File: src/rtl/write_rr_scheduler_pkg.sv
// Shared definitions for the write round-robin scheduler and its priority picker.
package write_rr_scheduler_pkg;

    // Width of the selector index that drives the channel selector
    localparam int SEL_W = 4;

    // Scheduler FSM encodings
    localparam logic [0:0] ST_IDLE = 1'b0;
    localparam logic [0:0] ST_XFER = 1'b1;

    // Advance a port index by one, wrapping at n ports
    function automatic logic [SEL_W-1:0] wrap_inc(input logic [SEL_W-1:0] idx, input int n);
        if (int'(idx) >= n - 1) begin
            return '0;
        end
        return idx + 1'b1;
    endfunction

endpackage

File: src/rtl/write_rr_scheduler_rr_priority_pick.sv
// Combinational round-robin picker: first requesting port at or after ptr,
// wrapping modulo num_of_ports. Shared with the read-side scheduler.
module rr_priority_pick
    import write_rr_scheduler_pkg::*;
#(
    parameter int num_of_ports = 16
) (
    input  logic [num_of_ports-1:0] req_i,
    input  logic [SEL_W-1:0]        ptr_i,
    output logic [SEL_W-1:0]        winner_o,
    output logic                    valid_o
);

    int idx;

    // Scan ptr, ptr+1, ... and keep the first port found requesting
    always_comb begin
        winner_o = '0;
        valid_o  = 1'b0;
        idx      = 0;
        for (int i = 0; i < num_of_ports; i++) begin
            idx = int'(ptr_i) + i;
            if (idx >= num_of_ports) begin
                idx = idx - num_of_ports;
            end
            if (!valid_o && req_i[idx]) begin
                valid_o  = 1'b1;
                winner_o = SEL_W'(idx);
            end
        end
    end

endmodule

File: src/rtl/write_rr_scheduler.sv
// Round-robin write scheduler: grants one requester per packet and steers the
// channel selector per accepted beat. A grant ends on last beat, on the burst
// cap, or when the owner withdraws its request; one idle cycle always follows.
module write_rr_scheduler
    import write_rr_scheduler_pkg::*;
#(
    parameter int num_of_ports   = 16,
    parameter int max_beats      = 64,
    parameter int beat_cnt_width = 8
) (
    input  logic                      clk,
    input  logic                      rst,
    input  logic [num_of_ports-1:0]   req_i,
    input  logic [num_of_ports-1:0]   last_i,
    input  logic                      dn_ready_i,
    output logic [num_of_ports-1:0]   grant_o,
    output logic [SEL_W-1:0]          select_o,
    output logic                      sel_enable_o,
    output logic [beat_cnt_width-1:0] beat_cnt_o,
    output logic                      busy_o
);

    localparam logic [beat_cnt_width-1:0] BEAT_CAP = beat_cnt_width'(max_beats);

    logic [0:0]                state_q, state_d;
    logic [num_of_ports-1:0]   grant_q, grant_d;
    logic [SEL_W-1:0]          select_q, select_d;
    logic [beat_cnt_width-1:0] beat_cnt_q, beat_cnt_d;
    logic [SEL_W-1:0]          ptr_q, ptr_d;

    logic [SEL_W-1:0]          pick_idx;
    logic                      pick_vld;
    logic                      owner_req;
    logic                      owner_last;
    logic                      beat_acc;
    logic                      end_grant;
    logic [beat_cnt_width-1:0] beat_inc;

    rr_priority_pick #(
        .num_of_ports (num_of_ports)
    ) u_pick (
        .req_i    (req_i),
        .ptr_i    (ptr_q),
        .winner_o (pick_idx),
        .valid_o  (pick_vld)
    );

    // Owner-qualified beat acceptance and release conditions; non-owners are ignored
    always_comb begin
        owner_req  = req_i[select_q];
        owner_last = last_i[select_q];
        beat_inc   = beat_cnt_q + 1'b1;
        beat_acc   = (state_q == ST_XFER) && dn_ready_i && owner_req;
        end_grant  = (state_q == ST_XFER) &&
                     (!owner_req || (beat_acc && (owner_last || (beat_inc == BEAT_CAP))));
    end

    // Next-state logic: arbitrate in IDLE, count beats and release in XFER
    always_comb begin
        state_d    = state_q;
        grant_d    = grant_q;
        select_d   = select_q;
        beat_cnt_d = beat_cnt_q;
        ptr_d      = ptr_q;
        case (state_q)
            ST_IDLE: begin
                if (pick_vld) begin
                    state_d           = ST_XFER;
                    grant_d           = '0;
                    grant_d[pick_idx] = 1'b1;
                    select_d          = pick_idx;
                    beat_cnt_d        = '0;
                end
            end
            ST_XFER: begin
                if (end_grant) begin
                    // select is kept so the selector input stays stable while idle
                    state_d    = ST_IDLE;
                    grant_d    = '0;
                    beat_cnt_d = '0;
                    ptr_d      = wrap_inc(select_q, num_of_ports);
                end else if (beat_acc) begin
                    beat_cnt_d = beat_inc;
                end
            end
            default: state_d = ST_IDLE;
        endcase
    end

    // State registers with synchronous reset
    always_ff @(posedge clk) begin
        if (rst) begin
            state_q    <= ST_IDLE;
            grant_q    <= '0;
            select_q   <= '0;
            beat_cnt_q <= '0;
            ptr_q      <= '0;
        end else begin
            state_q    <= state_d;
            grant_q    <= grant_d;
            select_q   <= select_d;
            beat_cnt_q <= beat_cnt_d;
            ptr_q      <= ptr_d;
        end
    end

    assign grant_o      = grant_q;
    assign select_o     = select_q;
    assign sel_enable_o = beat_acc;
    assign beat_cnt_o   = beat_cnt_q;
    assign busy_o       = (state_q == ST_XFER);

endmodule

File: config.mk
export PLATFORM = asap7
export DESIGN_NAME = write_rr_scheduler
export DESIGN_NICKNAME = d
export VERILOG_FILES = /design/src/rtl/write_rr_scheduler_pkg.sv /design/src/rtl/write_rr_scheduler_rr_priority_pick.sv /design/src/rtl/write_rr_scheduler.sv
export SDC_FILE = /design/constraint.sdc
export NUM_CORES = 1
export LEC_CHECK = 0
export ABC_AREA = 1
export ABC_CLOCK_PERIOD_IN_PS = 494
export CAP_MARGIN = 10
export CELL_PAD_IN_SITES_DETAIL_PLACEMENT = 1
export CELL_PAD_IN_SITES_GLOBAL_PLACEMENT = 1
export CORE_ASPECT_RATIO = 0.6
export CORE_UTILIZATION = 35
export CORNER = BC
export CTS_CLUSTER_DIAMETER = 30
export CTS_CLUSTER_SIZE = 10
export DETAILED_ROUTE_END_ITERATION = 8
export DONT_BUFFER_PORTS = 1
export PLACE_DENSITY = 0.64
export SYNTH_ARGS = -nofsm -noshare
export SYNTH_HDL_FRONTEND = slang
export SYNTH_HIERARCHICAL = 1
export SYNTH_MINIMUM_KEEP_SIZE = 0
export SYNTH_SLANG_ARGS = --single-unit
File: constraint.sdc
# times in ps, capacitances in fF
create_clock -name clk -period 494 [get_ports clk]
set_input_delay 49.4 -clock clk [delete_from_list [all_inputs] [get_ports clk]]
set_output_delay 49.4 -clock clk [all_outputs]
set_load 10 [all_outputs]
-- Word-level counts from Yosys, hierarchy flattened
Cells that the tools add are included.
- muxes and demuxes: 117
- add/subtract/negate cells: 33
- reductions and logical operators: 42
- bitwise logic cells: 1
- $lt $le $gt $ge: 36
- equality and inequality tests: 4
- operator list (kind ; number):
    less-than comparator 32 x 6 -> 1 bit, second input constant ; 16
    two-way mux 32 bit ; 16
    greater-or-equal comparator 32 x 6 -> 1 bit, second input constant ; 15
    subtractor 32 x 6 -> 32 bit, second input constant ; 15
    binary-select mux 1 bit (select 4 bit) ; 18
    two-way mux 4 bit ; 18
    two-way mux 1 bit ; 56
    adder 4 x 4 -> 5 bit, second input constant ; 8
    two-way mux 16 bit ; 2
    one-hot mux 16 bit (2 select lines) ; 1
    two-way mux 8 bit ; 3
    adder 4 x 3 -> 5 bit, second input constant ; 4
    logical AND 1 bit ; 20
    logical NOT 1 bit ; 16
    one-hot mux 8 bit (2 select lines) ; 1
    adder 4 x 2 -> 5 bit, second input constant ; 2
    less-than comparator 4 x 5 -> 1 bit, second input constant ; 2
    adder 8 x 1 -> 8 bit, second input constant ; 1
    equality test 8 x 7 -> 1 bit, second input constant ; 1
    AND reduction 2 bit ; 4
    subtractor 4 x 5 -> 6 bit, second input constant ; 1
    adder 4 x 1 -> 5 bit, second input constant ; 1
    greater-or-equal comparator 4 x 5 -> 1 bit, second input constant ; 1
    adder 4 x 1 -> 4 bit, second input constant ; 1
    other kinds (9) ; 10
- input port bits: 35
- bits in registers: 33

-- Depth between registers and ports, before layout
- depth after elaboration: 57
- depth in mapped cells: 27
- mapped depth without buffers: 25

-- Cells and area by module
The synthesis kept the hierarchy.
- by module, submodules not included (module ; instances ; area each (um^2) ; cells an instance):
    rr_priority_pick ; 1 ; 40.460 ; 400
    write_rr_scheduler ; 1 ; 34.977 ; 297

-- Worst setup path before layout
No wires, ideal clock.
- kind: register to register
- start point: register ptr_q[0]
- end point: register grant_q[15] (netlist: grant_o[15])
- arrival: 394.6 ps
- path slack: 84.1 ps
- clock period less this slack: 409.9 ps
- cell stages (with the launch flop): 26
- data required time: 478.8 ps
- setup time: 15.2 ps
- cells stage by stage: DFFHQNx1 > INVx1 > BUFx6f > INVx3 > BUFx3 > NOR2x1 > NOR2x1 > NAND2x1 > AND3x1 > NOR2x1 > NAND2x1 > NAND2x1 > NOR3x2 > NAND3x2 > NOR3x2 > NAND3x2 > NOR2x1 > AND3x1 > NOR2x1 > NAND2x1 > NOR2x1 > NAND2x1 > INVx1 > OR3x1 > OA21x2 > NOR2x2
- cells in the longest elaborated chain, start to end: 57
- ends and longest elaborated chain (what ; RTL line ; RTL):
    start, declared ; write_rr_scheduler.sv:29 ; logic [SEL_W-1:0] ptr_q, ptr_d;
    start signal, assigned ; write_rr_scheduler.sv:103 ; ptr_q <= ptr_d;
    parallel branches: the longest is 50 deep, another holds subtractor 32 x 6 -> 32 bit ; -- ;
    two-way mux 4 bit (*) ; write_rr_scheduler_rr_priority_pick.sv:26 ; if (!valid_o && req_i[idx]) begin
    net pick_idx[1] ; write_rr_scheduler.sv:31 ; logic [SEL_W-1:0] pick_idx;
    less-than comparator 4 x 5 -> 1 bit (implied by the code) / greater-or-equal comparator 4 x 1 -> 1 bit (equally long branches) ; write_rr_scheduler.sv:70 ; grant_d[pick_idx] = 1'b1;
    logical AND 1 bit (implied by the code) ; write_rr_scheduler.sv:70 ;
    two-way mux 1 bit (implied by the code) ; write_rr_scheduler.sv:70 ;
    demux 1 bit (select 4 bit) (*) ; write_rr_scheduler.sv:70 ;
    two-way mux 16 bit (*) ; write_rr_scheduler.sv:67 ; if (pick_vld) begin
    one-hot mux 16 bit (2 select lines) (*) ; write_rr_scheduler.sv:65 ; case (state_q)
    end signal, assigned ; write_rr_scheduler.sv:100 ; grant_q <= grant_d;
    end, declared ; write_rr_scheduler.sv:26 ; logic [num_of_ports-1:0] grant_q, grant_d;
Mark *: on every way through the listed nets, which the timed path passes. The select of a mux whose other input is x is not followed.
A chain may end at the register's enable or synchronous reset.

-- Worst setup path after layout
Same ends and word-level chain as after synthesis.

==> flow_summary.ini <==
[timing]
finClkSkew_ps = 2.47
finalSetupTns_ps = 0
drv_slew = 0
max_slew_margin_pct = 67.3
setup_violations = 0
max_freq_mhz = 2110
period_minus_slack_ps = 475
timing.final.hold_violations = 0
rsz0062_at_grt = false
tightest_slew_ps = 105
finalCritPeriodShare_pct = 96.1

[cells_and_area]
layout-drive-gt1-share_pct = 21.2
diodes = 0
fin_util_pct = 36.6
areaGrowthSynthToFinish_pct = 1.60
nets = 728

[die]
dieHeight_microns = 13.4
rows = 41
initial_core_util_pct = 36.1
die_area_sq_um = 280
core-area_sq_um = 209
dieWidth_microns = 21.0
num_io_pins = 65

[clock_network]
cts-root-buf = BUFx4
cts_tree = built
numCtsBuffers = 5
post_cts_resized = 0
insertion_delay_ps = 42
postCtsSetupRepairBufs = 0
clock-sinks = 33
path_clk_slew_ps = 17
cts_buffer_depth = 2
h-tree-depth = 2

[logic_synthesis]
synth_common_cells = NOR2x1, NAND2x1, INVx1
yosys_warnings = 33
synth_top_area_cell = NOR2x1
synth_top_area_share_pct = 13.8
synth_most_common_cell = NOR2x1
ys_seq_area_share_pct = 12.8
synth_area_sq_um = 75.4
netlist_instances = 697
synthArstFlopShare_pct = 0
ys_types = 37
syn_nets = 732
avgSynthCellArea_sq_um = 0.108
synth.area.top_cells = NOR2x1, DFFHQNx1, OAI21x1
ys_ff_latch = 33
synth_ff_type = DFFHQNx1

[route]
antenna_left = 0
routed_via_density = 7.54
vias = 5849
drc_errors = 0
wl_m2_microns = 1020
first_pass_iters = 4
wl_per_cell_microns = 2.52
initialDrtViolationCount = 110
wl_m4_microns = 189
routed-wl-m3_microns = 728
wl_microns = 1960

[worst_setup_path]
cp_cell_sequence = INVx1 > BUFx3 > NAND2x1 > AOI21x1 > OA21x2 > NOR2x1 > NOR2x1 > NOR2x1 > INVx1 > NOR3x2 > NAND3x2 > NOR3x2 > NAND3x2 > NOR2x1 > INVx1 > OAI21x1 > NOR2x1 > NAND2x1 > NOR2x1 > NAND2x1 > INVx1 > OR3x1 > OA21x2 > NOR2x2
arrival_ps = 509
required_ps = 528
crit_type = register to register
crit_path_start_kind = register
path_common_cell = NOR2x1
critPathSlowestCell = BUFx3
worst-r2r-cell-count = 24
critPathMaxStageDelay_ps = 42
rrSetupSlack_ps = 19
critPathCaptureType = register
path_max_fanout = 23

[place]
dp_hpwl_microns = 1660
place_congestion = 0.619
io_buffers = 0

[grt]
grt_pass1_wl_microns = 2960
grtUsageTotal_pct = 8.45
grt_pass1_vias = 5286
grt_max_degree = 24
overflow = 0

[hold_path]
hold_depth = 2
min_path_type = input port to register

[job]
max_cap_violations = 0

[status]
status = complete, no violations
-- cells in the final DEF (no fill, tap or decap) --
cell type / count
NOR2x1: 119
NAND2x1: 90
INVx1: 87
OAI21x1: 75
AOI21x1: 61
AO21x1: 39
OA21x2: 37
DFFHQNx1: 33
AND2x2: 21
NOR2x2: 16
NAND3x1: 15
XOR2x2: 15
BUFx3: 14
INVx2: 10
AND3x1: 9
NOR3x1: 7
NAND2x2: 5
BUFx4: 5
OR3x1: 4
XNOR2x2: 4
NAND3x2: 4
INVx3: 3
NOR3x2: 3
OR2x2: 2
BUFx4f: 2
BUFx2: 2
AOI211x1: 2
AO221x1: 2
INVx6: 1
BUFx12: 1
INVx4: 1
AND2x4: 1
AND4x1: 1
OR4x1: 1
AO32x1: 1
AOI221x1: 1
-- worst max-delay path, delay by kind of cell (launching register included) --
kind | cells | cell delay [ps]
and+or+nand+nor | 15 | 239
buffers and inverters | 5 | 106
AOI/OAI and AO/OA | 4 | 74
DFF | 1 | 37
-- per-layer routing --
layer,track usage (%),vias up,part of all wire [%]
M5,0.813,0,1.2
M7,0,-,0
M2,25.4,3280,52
M4,2.23,32,9.7
M1,-,2221,-
M3,13.0,316,37
M6,0,0,0
-- per-stage QoR --
| step | hold WS (ps) | instance area [sq um] | setup slack (ps) | instances |
|---|---|---|---|---|
| floorplan | 35.1 | 75.4 | 84.1 | 697 |
| global placement | 36.2 | 75.5 | 23.4 | 766 |
| detailed placement | 36.4 | 75.5 | 21.4 | 766 |
| CTS | 0.398 | 76.6 | 25.3 | 775 |
| global route | 8.91 | 76.6 | 1.83 | 776 |
| finish | 10.2 | 76.6 | 19.0 | 776 |
-- cells by family after synthesis --
kind of cell,after synthesis,synth area share [%]
AND/OR/NAND/NOR,298,40.3
AO/OA/AOI/OAI,218,31.8
flip-flops,33,12.8
buffers and inverters,129,11.1
XOR/XNOR,19,4.04
-- cell type report --
cell class	count	area, sq um
fill	1327	133
multi-input combinational	535	57.5
sequential	33	9.62
inverter	102	4.81
tap	82	2.39
timing repair buffer	16	1.37
clock buffer	8	0.977
-- path summary, 6_finish.rpt --
check	from	to
setup / recovery	ptr_q[0]	grant_o[15]
hold / removal	rst	grant_o[4]
setup reg to reg	ptr_q[0]	grant_o[15]
hold reg to reg	ptr_q[3]	ptr_q[3]
-- state kept, by name, indices dropped and copies added (netlist names) --
signal and flops:
grant_o 16, busy_o 1, ptr_q 4, select_o 4, beat_cnt_o 8
-- repair_timing --
action / in CTS / in global routing
hold buffers: 1 / 1
endpoints found under the setup margin: 0 / 0
hold endpoints to repair: 1 / 1
Power is left out: the tool's default activity adds up to more than one toggle a clock period on the data nets, which glitch-free logic cannot reach.
